**config.mk**
```make
export PLATFORM = asap7
export DESIGN_NAME = fs_accel_ibuf
export DESIGN_NICKNAME = d
export VERILOG_FILES = /design/src/rtl/fs_accel_pkg.sv /design/src/rtl/fs_accel_ibuf_mem.sv /design/src/rtl/fs_accel_ibuf.sv
export SDC_FILE = /design/constraint.sdc
export NUM_CORES = 1
export LEC_CHECK = 0
export ABC_AREA = 1
export BUFFER_PORTS_ARGS = -buffer_cell BUFx2_ASAP7_75t_R
export CAP_MARGIN = 20
export CORE_MARGIN = 1.2
export CORE_UTILIZATION = 34
export CORNER = WC
export DETAILED_ROUTE_END_ITERATION = 12
export GPL_TIMING_DRIVEN = 0
export PLACE_DENSITY_LB_ADDON = 0.25
export SLEW_MARGIN = 20
export SYNTH_ARGS = -nofsm -noshare
export SYNTH_HDL_FRONTEND = slang
export SYNTH_HIERARCHICAL = 1
export SYNTH_MINIMUM_KEEP_SIZE = 0
export SYNTH_SLANG_ARGS = --single-unit
```
**constraint.sdc**
```tcl
# times in ps, capacitances in fF
create_clock -name clk -period 430 [get_ports clk]
set_input_delay 43 -clock clk [delete_from_list [all_inputs] [get_ports clk]]
set_output_delay 43 -clock clk [all_outputs]
set_load 5 [all_outputs]
```
**src/rtl/fs_accel_pkg.sv**
```systemverilog
// Shared constants for the accelerator front end: datapath width and default buffer depth.
package fs_accel_pkg;
  localparam int ACCEL_DW   = 32;
  localparam int IBUF_DEPTH = 4;
endpackage

```
**src/rtl/fs_accel_ibuf_mem.sv**
```systemverilog
// Input-buffer storage: DEPTH x DW register array, synchronous write, asynchronous read.
module fs_accel_ibuf_mem
  import fs_accel_pkg::*;
#(
  parameter int DEPTH = IBUF_DEPTH,
  parameter int AW    = 2,
  parameter int DW    = ACCEL_DW
) (
  input  logic          clk,
  input  logic          we,
  input  logic [AW-1:0] waddr,
  input  logic [DW-1:0] wdata,
  input  logic [AW-1:0] raddr,
  output logic [DW-1:0] rdata
);
  logic [DW-1:0] mem [DEPTH];

  // Entries are deliberately not reset; the top masks the read data when empty.
  always_ff @(posedge clk) begin
    if (we) mem[waddr] <= wdata;
  end

  assign rdata = mem[raddr];
endmodule

```
**src/rtl/fs_accel_ibuf.sv**
```systemverilog
// First-word-fall-through input buffer feeding the accelerator datapath.
// Optional sticky overflow/underflow flags are built when FS_ACCEL_IBUF_ERR_EN is defined.
module fs_accel_ibuf
  import fs_accel_pkg::*;
#(
  parameter int DEPTH = IBUF_DEPTH,
  parameter int CNT_W = 3
) (
  input  logic                clk,
  input  logic                resetn,
  input  logic                enb,
  input  logic [ACCEL_DW-1:0] ibuf_di,
  input  logic                ibuf_wr,
  output logic                ibuf_full,
  output logic [ACCEL_DW-1:0] ibuf_do,
  output logic                ibuf_valid,
  input  logic                ibuf_rd,
  input  logic                ibuf_clr,
  output logic [CNT_W-1:0]    ibuf_cnt
`ifdef FS_ACCEL_IBUF_ERR_EN
  ,
  output logic                ibuf_ovf,
  output logic                ibuf_udf
`endif
);
  localparam int PTR_W = CNT_W - 1;

  logic [PTR_W-1:0]    wr_ptr, rd_ptr;
  logic [CNT_W-1:0]    cnt;
  logic [ACCEL_DW-1:0] mem_rdata;
  logic                rd_acc, wr_acc, clr_acc, mem_we;

  // Handshake: ibuf_valid/ibuf_rd form a valid/ready pair -- a pop happens only
  // on an enabled cycle where both are high; ibuf_rd without ibuf_valid is a no-op.
  // On the write side, ibuf_wr is accepted unless full, or when a pop frees a slot.
  assign ibuf_valid = (cnt != '0);
  assign ibuf_full  = (cnt == CNT_W'(DEPTH));
  assign ibuf_cnt   = cnt;

  assign clr_acc = enb & ibuf_clr;
  assign rd_acc  = enb & ibuf_rd & ibuf_valid;
  assign wr_acc  = enb & ibuf_wr & (~ibuf_full | rd_acc);
  assign mem_we  = wr_acc & ~clr_acc;

  always_ff @(posedge clk or negedge resetn) begin
    if (!resetn) begin
      wr_ptr <= '0;
      rd_ptr <= '0;
      cnt    <= '0;
    end else if (clr_acc) begin
      wr_ptr <= '0;
      rd_ptr <= '0;
      cnt    <= '0;
    end else begin
      if (wr_acc) wr_ptr <= wr_ptr + PTR_W'(1);
      if (rd_acc) rd_ptr <= rd_ptr + PTR_W'(1);
      if (wr_acc && !rd_acc)      cnt <= cnt + CNT_W'(1);
      else if (rd_acc && !wr_acc) cnt <= cnt - CNT_W'(1);
    end
  end

  fs_accel_ibuf_mem #(
    .DEPTH (DEPTH),
    .AW    (PTR_W),
    .DW    (ACCEL_DW)
  ) u_mem (
    .clk   (clk),
    .we    (mem_we),
    .waddr (wr_ptr),
    .wdata (ibuf_di),
    .raddr (rd_ptr),
    .rdata (mem_rdata)
  );

  // Storage is unreset, so the head is forced to zero whenever nothing is held.
  assign ibuf_do = ibuf_valid ? mem_rdata : '0;

`ifdef FS_ACCEL_IBUF_ERR_EN
  always_ff @(posedge clk or negedge resetn) begin
    if (!resetn) begin
      ibuf_ovf <= 1'b0;
      ibuf_udf <= 1'b0;
    end else if (clr_acc) begin
      ibuf_ovf <= 1'b0;
      ibuf_udf <= 1'b0;
    end else begin
      if (enb && ibuf_wr && !wr_acc)     ibuf_ovf <= 1'b1;
      if (enb && ibuf_rd && !ibuf_valid) ibuf_udf <= 1'b1;
    end
  end
`endif
endmodule

```
==> results.txt, run 1 <==
The checks that failed: negative setup slack. At the pin with the least slew margin, the transition time is 166 ps. The maximum buffer depth of the clock tree came out at 2. The final critical-path required period was 525 ps. The floorplan step defined a die boundary enclosing 456 um2. The first global-routing pass estimated 4.37 mm of wire. The count of nets left with antenna violations once routing finished came out at 0.

Total of warnings raised by yosys: 33. Buffer cell driving the clock tree root: BUFx4_ASAP7_75t_R. The die is 21.3 um tall. The run gives 0 as the final number of hold-violating endpoints. The tools report the setup clock skew after layout as 7.22 ps.

The repair_antennas step left the layout with diodes totalling 0. The type of element capturing the critical path is a primary output. Fill cells in the final layout number 1749.

The final critical-path setup slack was -94.9 ps; the number of design-rule violations left by the first detailed-router iteration was 62. The insertion delay of the later-clocked pin in the worst-skew pair is 126 ps, and the detailed placement HPWL is 1.93 mm. The total global-route track usage was 7.79%. With fillers left out, the area of the finished cells amounts to 165 um2. Once layout is complete, the utilization of the core stands at 46.9%. The placeable core region came out at 352 um2. The library cells used most frequently in the layout, excluding fill and tap cells, are 264 x OAI21x1_ASAP7_75t_R, 169 x INVx1_ASAP7_75t_R, 162 x NOR2x1_ASAP7_75t_R, 140 x BUFx2_ASAP7_75t_R, 128 x DFFHQNx1_ASAP7_75t_R. In the synthesized netlist, the number of instances is 1010. For this run, the detailed router's first-pass iteration total came to 4. The overall power consumption is 0.00208 W. The clock-pin slew of the registers on the worst-case setup and hold paths is 25 ps. Beginning of the worst register-to-register path: ibuf_cnt[2]. For this design the static power due to leakage is 2220 nW. The tools report the mapped cell area as 122 um2.

Across the VDD grid, the largest voltage drop is 3360 uV. Worst hold slack: 14.3 ps. The tool flagged a number of max-cap violations equal to 0. Launch point of the worst hold path: ibuf_di[4]. The flow ran to the end, but the final reports show violations. The detailed-route vias per instance is 6.32, and the pin count of the biggest net entering global routing is 17. The number of core rows was 69. The via count of the first global-routing pass came out at 8092.

In the routed design, unresolved DRC markers number 0. Leaving out fill and tap cells, the most frequent cell in the layout is OAI21x1_ASAP7_75t_R. The final-report setup violation count is 148, and the layout overhead on the synthesized area is 35.2%.

The sequential fraction of the synthesis area is 32.8%, and the cell depth of the worst flop-to-flop path is 12. Worst hold path stage count: 5. The run gives 0.530 as the final RePlAce weighted congestion. The critical path data required time came out at 387 ps. Dividing total power by cell area gives a power density of 12600 mW/mm2.

In this run the critical register-to-register path is captured at u_mem/mem[0][1]. The kind of start point of the critical path was a flop. The count of pins over their slew limit came out at 0. Highest clock rate: 1.91 GHz. Data arrives at the worst endpoint at 482 ps.

Setup repair after global routing could not meet its margin everywhere. The logs give -25 ps for the register-to-register setup slack and 24 for the distinct cell type count after synthesis. Along the worst path, the maximum fanout reaches 11. Counting the buffers created by CTS gives 17. The critical path is of the flop to primary output type.

From left edge to right edge, the die measures 21.3 um. The synthesis-stage register bit count is 135, and the total negative slack for setup checks is -4454 ps. TritonCTS built the clock tree. The share of cells above drive strength 1 works out to 31.6%. The number of port buffers is 74, and the total number of H-tree levels is 4.

The max-slew headroom at the worst pin was 48.0%; the final global-route overflow total was 0. The tools report the worst hold path endpoint as u_mem/mem[1][4]. The number of clock sinks was 135.

The path class of the tightest hold or removal check is primary input to flop. The average wire per standard cell works out to 2.19 um. The routed layout has 8915 vias. The layout net count came out at 1297. The worst path uses 122% of the clock period. The mean post-synth cell area is 0.121 um2, and the routed wire length is 3.08 mm. For this configuration, the core starts out at a cell density of 34.7%. In this run the cell area measured after placement is 133 um2. The tools report the top-level port count as 75.
==> sequential cells by signal, summed over array words and instances, names as in the netlist <==
register	cells
u_mem/mem	128
ibuf_cnt	3
rd_ptr	2
wr_ptr	2
==> cell families after synthesis <==
family / share of synthesized area (%)
compound gates: 25.4
buf+inv: 11.8
flops: 32.8
simple gates: 29.9
other cells: 0.0358
xor+xnor: 0.131
==> cell type report <==
type,count,area [um2],share of cell area [%]
Buffer,70,12.6,7.64
Tie cell,7,0.306,0.186
Inverter,176,8.03,4.87
Tap cell,138,4.02,2.44
Clock buffer,24,4.96,3.00
Timing Repair Buffer,225,24.1,14.6
Clock inverter,8,0.642,0.389
Multi-Input combinational cell,627,70.3,42.6
Sequential cell,135,40.0,24.2
==> routing by layer <==
layer / vias to the layer above / track usage, % / wire, um
M7: - / 0 / 0
M6: 0 / 0 / 0
M5: 0 / 1.72 / 62
M4: 52 / 1.91 / 178
M3: 346 / 15.5 / 1520
M2: 4910 / 18.6 / 1320
M1: 3607 / - / -
==> synthesized netlist by cell type <==
master	instances	area share [%]
OAI21x1_ASAP7_75t_R	264	25
BUFx2_ASAP7_75t_R	33	2.0
NOR2x2_ASAP7_75t_R	2	0.24
AND3x1_ASAP7_75t_R	4	0.29
INVx2_ASAP7_75t_R	4	0.19
XNOR2x2_ASAP7_75t_R	1	0.13
NOR2x1_ASAP7_75t_R	166	12
INVx4_ASAP7_75t_R	1	0.072
OR3x1_ASAP7_75t_R	2	0.14
AO21x1_ASAP7_75t_R	1	0.072
BUFx3_ASAP7_75t_R	22	1.6
NAND2x1_ASAP7_75t_R	75	5.4
NAND3x1_ASAP7_75t_R	66	8.7
BUFx6f_ASAP7_75t_R	4	0.48
TIEHIx1_ASAP7_75t_R	1	0.036
AND2x4_ASAP7_75t_R	1	0.12
BUFx4f_ASAP7_75t_R	14	1.3
INVx1_ASAP7_75t_R	171	6.1
DFFHQNx1_ASAP7_75t_R	128	31
AOI21x1_ASAP7_75t_R	1	0.096
NAND2x2_ASAP7_75t_R	4	0.48
AND2x2_ASAP7_75t_R	36	2.6
DFFASRHQNx1_ASAP7_75t_R	7	2.2
OR2x2_ASAP7_75t_R	2	0.14
==> worst max path at each step <==
stage	slack [ps]	depth (start not counted)	startpoint	endpoint
after floorplan	-34	10	ibuf_cnt[2]	u_mem/mem[2][23]
after global routing	-118	9	rd_ptr[0]	ibuf_do[10]
after CTS	-97	9	rd_ptr[0]	ibuf_do[31]
after global placement	-70	8	ibuf_cnt[2]	u_mem/mem[0][29]
after detailed placement	-72	8	ibuf_cnt[2]	u_mem/mem[0][4]
final	-95	9	rd_ptr[0]	ibuf_do[1]
==> per-stage QoR <==
step | instances | setup WS [ps]
floorplan | 1016 | -34.2
global placement | 1228 | -70.1
detailed placement | 1228 | -71.7
CTS | 1363 | -96.7
global route | 1410 | -118
finish | 1410 | -94.9
==> where the power goes <==
group | leakage [nW] | internal [W] | switching, W
clock network | 112 | 0.000195 | 0.000125
registers | 390 | 0.000538 | 0.0000923
logic | 1720 | 0.000495 | 0.000632
total | 2220 | 0.00123 | 0.000849
==> repair_timing <==
action	in CTS	in global routing
endpoints found under the setup margin	161	164
pin swaps	14	49
resized for setup	223	109
hold buffers	71	2
endpoints found under the hold margin	140	10
gates cloned	10	20
setup buffers	22	28
==> worst max-delay path, cell delays in order (launching register included) <==
cell and delay, ps:
DFFASRHQNx1_ASAP7_75t_R 100, INVx2_ASAP7_75t_R 31, BUFx6f_ASAP7_75t_R 37, INVx11_ASAP7_75t_R 20
BUFx3_ASAP7_75t_R 38, NOR2x1_ASAP7_75t_R 17, NOR2x1_ASAP7_75t_R 21, NOR2x1_ASAP7_75t_R 23
AND2x2_ASAP7_75t_R 33, BUFx6f_ASAP7_75t_R 28
Power figures use the tool's default switching activity.
==> run 2: changes to the inputs <==
Settings changed: PLACE_DENSITY set to 0.52, PLACE_DENSITY_LB_ADDON 0.25 to not set.
==> results.txt, run 2 (synthesis results as in run 1) <==
The flow ran to the end, but the final reports show violations. The checks that failed: negative setup slack. The kind of start point of the critical path was a flop.

The average wire per standard cell is 2.25 um, and the insertion delay of the later-clocked pin in the worst-skew pair is 125 ps. The run gives 3.14 mm as the routed wire length. Walking the worst path, the cells encountered are INVx3 -> INVx6 -> BUFx3 -> NOR2x1 -> NOR2x1 -> NOR2x1 -> AND2x2 -> BUFx3. The library cell used most frequently in the layout, excluding fill and tap cells, is OAI21x1_ASAP7_75t_R. Summing over every cut layer, the via total after detailed routing is 8735. In this run the standard cell core region covers 352 um2. The first global-routing pass estimated 4.68 mm of wire.

STA classifies the critical path endpoint as a primary output. The period utilization came out at 122%. Highest cell delay on the worst timing path: 105 ps.

The logs give 75 for the top-level port count and 75.5 um2 for the area used by multi-input combinational logic. The register with the most flip-flops in the layout has 128 of them. In the routed layout, each cell is associated on average with a via count of 6.26. After legalization and detailed placement, the total HPWL measured 1.99 mm. Setup repair after global routing could not meet its margin everywhere. STA puts the critical path data required time at 387 ps.

The run gives 31.5% as the max-slew headroom at the worst pin. Counting I/O delays and the setup requirement, the final critical path takes 522 ps. The count of pins over their slew limit is 0, and the largest vdd supply drop is 4070 uV. Counting stages on the worst path, the most repeated cell is NOR2x1_ASAP7_75t_R. Overall power consumption after layout is estimated at 0.00211 W. The vertical die dimension was 21.3 um. In this run, placement finished with an instance count of 1228. The logs give 479 ps for the arrival time of the worst setup path and 1.91 GHz for the highest clock rate. The die is 21.3 um wide.

Leaving out fill and tap cells, the most frequent cells in the layout are 264 x OAI21x1_ASAP7_75t_R, 169 x INVx1_ASAP7_75t_R, 161 x NOR2x1_ASAP7_75t_R, 135 x BUFx2_ASAP7_75t_R, 128 x DFFHQNx1_ASAP7_75t_R. The clock passes through at most 2 buffers. The share of cells above drive strength 1 was 34.1%; the count of antenna-violating nets left after detailed routing was 0. The logs give 135 for the number of clock sinks and 69 for the number of core rows. The number of clock buffers added by TritonCTS is 17.

The setup clock skew after layout was 8.90 ps; the final critical-path setup slack was -92.5 ps. Across all hold checks on the routed design, the worst slack comes to 3.19 ps. At the pin with the least slew margin, the transition time is 219 ps. The path class of the tightest hold or removal check is primary input to flop.

The count of cells in the finished layout, fillers not included, comes to 1396. The number of port buffers came out at 74. The buffer cell driving the clock tree root was BUFx4_ASAP7_75t_R.

Once the floorplan was initialized, standard cells occupied 34.7% of the core. The static leakage is 2260 nW, and the power density normalized to cell area is 12400 mW/mm2. The final global-route overflow total came out at 0. The clock-pin slew of the registers on the worst-case setup and hold paths works out to 23 ps. The layout net count was 1283. The critical-path maximum fanout was 8; the pin count of the biggest net entering global routing was 17.

The number of inserted diodes is 0, and the number of design-rule violations left by the first detailed-router iteration is 67. For the total area of sequential cells, the log shows 40.0 um2. Across every metal layer, demand over resource in global routing totals 8.42%. Among cell families on the critical path, the largest total delay comes from buffers and inverters.

The top register by number of flip-flops was u_mem/mem. The layout has 1806 filler cells. The via count of the first global-routing pass came out at 8270.

Total number of H-tree levels: 4. The floorplan step defined a die boundary enclosing 456 um2. TritonCTS built the clock tree. The final core utilization was 48.2%; the final-report setup violation count was 161.

Cell with the biggest individual delay on the critical path: DFFASRHQNx1_ASAP7_75t_R. The final number of hold-violating endpoints was 0; the buffers plus inverters on the worst setup path was 4. Routability-driven placement finished with a final weighted congestion of 0.532.

The max-cap check violation count was 0. For this run, design rule violations remaining after detail routing come to 0. The area growth from synthesis to layout is 39.0%. Before antenna repair, the detailed router went through 2 iterations. By startpoint and endpoint, the worst setup path is classified as flop to primary output.
[run 2: cell type report]
class,count,area share (%)
repair buffers,212,13.6
inverters,176,4.69
well taps,138,2.37
flip-flops and latches,135,23.6
tie cells,7,0.180
clock buffers,25,3.07
clock inverters,7,0.335
plain buffers,70,7.67
multi-input cells,626,44.5
[run 2: worst paths after layout]
kind,startpoint,end,slack [ps],depth (start not counted)
max,rd_ptr[0],ibuf_do[0],-92,8
min,ibuf_clr,ibuf_cnt[2],3,5
max reg2reg,ibuf_cnt[2],u_mem/mem[2][14],-50,13
min reg2reg,u_mem/mem[1][15],u_mem/mem[1][15],96,3
max in group asynchronous,resetn,rd_ptr[1],394,5
min in group asynchronous,resetn,wr_ptr[0],4,5
[run 2: metal layers]
metal	up-vias	GRT usage, %	wire (um)	part of all wire, %
M1	3541	-	-	-
M2	4868	21.0	1430	45
M3	277	16.6	1510	48
M4	49	1.58	149	4.7
M5	0	1.70	54	1.7
M6	0	0	0	0
M7	-	0	0	0
[run 2: power breakdown]
part           switching (W)  internal (W)  total [W]
logic               0.000643      0.000503    0.00115
registers          0.0000933      0.000538   0.000632
clock network       0.000126      0.000203   0.000329
[run 2: what timing repair did]
item / in CTS / in global routing
gates cloned: 22 / 4
endpoints found under the setup margin: 161 / 166
pin swaps: 37 / 52
resized for setup: 295 / 95
hold endpoints to repair: 140 / 0
hold buffers: 71 / 0
setup buffers: 27 / 24
[run 2: per-stage QoR]
stage	setup TNS, ps	setup slack, ps	instance area (um2)
2_1_floorplan	-4025	-34.2	124
4_1_cts	-4844	-95.1	160
3_5_place_dp	-9190	-73.9	133
3_3_place_gp	-9240	-73.2	133
5_1_grt	-8962	-111	170
6_report	-5809	-92.5	170
[run 2: worst min-delay path: cells and delay by family]
family                 cells  cell delay (ps)
AO/OA/AOI/OAI              3               66
AND/OR/NAND/NOR            1               12
buffers and inverters      1               30
==> run 3: changes to the inputs <==
Settings changed: PLACE_DENSITY 0.52 to 0.5.
Clock period 430 ps to 660 ps, I/O delays scaled along.
==> results.txt, run 3 (synthesis results as in run 1) <==
The total overflow left after global routing is 0. TritonCTS built the clock tree. The run gives 0 as the final number of hold-violating endpoints.

The first routing iteration left 135 violations. After clock tree synthesis, the setup repair step added 0 buffers. In this run the worst hold path is classified as primary input to flop. Clock skew on the completed layout was measured at 8.29 ps.

The top register by number of flip-flops was u_mem/mem. The run gives 75 as the top-level port count. Detailed routing inserted a total of 8136 vias. The run finished with clean final reports. For the static leakage, the log shows 1530 nW. For the final RePlAce weighted congestion, the log shows 0.530.

The maximum buffer depth of the clock tree was 2; the count of antenna-violating nets left after detailed routing was 0. Row generation in the floorplan step produced 69 rows. The number of inserted diodes came out at 0. The tools report the buffer cell driving the clock tree root as BUFx4_ASAP7_75t_R. Global routing consumed, over all layers together, 7.67% of the routing resources. The post-route netlist has 22.8% of its cells at a drive strength greater than 1. Leaving out fill and tap cells, the most frequent cells in the layout are 264 x OAI21x1_ASAP7_75t_R, 171 x INVx1_ASAP7_75t_R, 166 x NOR2x1_ASAP7_75t_R, 141 x BUFx2_ASAP7_75t_R, 128 x DFFHQNx1_ASAP7_75t_R. Counting the buffers created by CTS gives 17. CTS built an H-tree with a depth of 4. Setup violations remaining at the end of the flow were counted as 0.

The highest clock rate came out at 1.61 GHz. In this run the worst path has a maximum fanout of 10. The average wire per standard cell is 2.17 um.

The vertical die dimension was 21.3 um; the detailed-route vias per instance was 6.29. The library cell used most frequently in the layout, excluding fill and tap cells, is OAI21x1_ASAP7_75t_R. The clock-pin slew of the registers on the worst-case setup and hold paths came out at 23 ps. The routed wire length was 2.80 mm. The first detailed-routing pass ran for 3 iterations. STA classifies the critical path endpoint as a primary output. At the pin with the least slew margin, the transition time is 124 ps. The tools report the via count of the first global-routing pass as 7676. The wire-length estimate of the detail-placed layout is 2.01 mm.

The final critical-path setup slack is 37.3 ps. The tools report the count of pins over their slew limit as 0. The run gives 0 as the max-cap check violation count. The pin count of the biggest net entering global routing is 17, and the final critical-path required period is 623 ps. STA classifies the critical path startpoint as a flop. For the setup slack at placement, the log shows 125 ps. The post-route DRC violation count is 0.

The period utilization is 94.3%. The tools report the placeable core region as 352 um2. The number of flip-flops under the largest register name is 128, and the layout overhead on the synthesized area is 14.9%.

The critical path is of the flop to primary output type. The number of port buffers was 74; the max-slew headroom at the worst pin was 61.2%. Setup repair after global routing left no endpoint under its margin. The clock reaches the later pin of the worst-skew pair after 124 ps. The initial core utilization came out at 34.7%. The logs give 2180 uV for the largest vdd supply drop and 4.27 mm for the first-pass GRT wire length. After filler insertion, the fill cell instance count of the layout stands at 1925. The die covers 456 um2. After routing, the total negative slack on setup checks comes to 0 ps.

The tree built by TritonCTS fans out to 135 sinks. The die outline width works out to 21.3 um. The logs give 1182 for the layout net count and 557 ps for the arrival time of the worst setup path. Critical path data required time: 594 ps. Power spread over the standard cell area amounts to 8740 mW/mm2.
-- run 3: what timing repair did --
action	4_1_cts	5_1_grt
gates resized for setup	0	5
hold endpoints to repair	135	0
hold buffers	35	0
setup endpoints to repair	0	9
-- run 3: path summary, 6_finish.rpt --
path	from	end	slack, ps	cells after the start
worst min register to register	u_mem/mem[1][6]	u_mem/mem[1][6]	97	3
worst max register to register	ibuf_cnt[2]	u_mem/mem[3][9]	126	9
max in group asynchronous	resetn	rd_ptr[0]	621	4
worst min-delay path	enb	wr_ptr[1]	6	3
worst max-delay path	rd_ptr[0]	ibuf_do[28]	37	8
min in group asynchronous	resetn	wr_ptr[0]	8	4
-- run 3: per-stage QoR --
| step | instances | power (W) | util (%) | instance area [um2] | hold slack, ps |
|---|---|---|---|---|---|
| floorplan | 1016 | 0.000914 | - | 122 | 37.8 |
| global placement | 1228 | 0.00102 | 37.4 | 132 | 70.3 |
| detailed placement | 1228 | 0.00102 | 37.4 | 132 | 70.6 |
| CTS | 1294 | 0.00124 | 39.8 | 140 | 4.78 |
| global route | 1294 | 0.00128 | 39.8 | 140 | 1.19 |
| finish | 1294 | 0.00123 | 39.8 | 140 | 6.42 |
-- run 3: metal layers --
layer	global-route usage, %	wire length (um)	vias up
M6	0	0	0
M1	-	-	3389
M4	1.73	121	51
M5	1.61	55	0
M2	19.0	1300	4460
M3	14.9	1330	236
M7	0	0	-
-- run 3: cell type report --
class                   instances  area, um2  area share (%)
tie cells                       7      0.306           0.218
flip-flops and latches        135       40.0            28.5
repair buffers                109       7.95            5.67
plain buffers                  73       6.62            4.72
clock buffers                  29       5.67            4.04
clock inverters                 2      0.175           0.125
multi-input cells             625       67.7            48.3
well taps                     138       4.02            2.87
inverters                     176       7.80            5.56
-- run 3: power breakdown --
group / switching (W) / internal [W] / leakage, nW
registers: 0.0000618 / 0.000351 / 390
clock network: 0.0000766 / 0.000140 / 119
logic: 0.000373 / 0.000222 / 1030
-- run 3: critical path, cell delays in order (launching register included) --
cell,delay [ps]
DFFASRHQNx1_ASAP7_75t_R,106
INVx1_ASAP7_75t_R,44
BUFx3_ASAP7_75t_R,58
BUFx2_ASAP7_75t_R,78
OAI21x1_ASAP7_75t_R,29
NOR2x1_ASAP7_75t_R,21
NOR2x1_ASAP7_75t_R,18
AND2x2_ASAP7_75t_R,32
BUFx2_ASAP7_75t_R,41
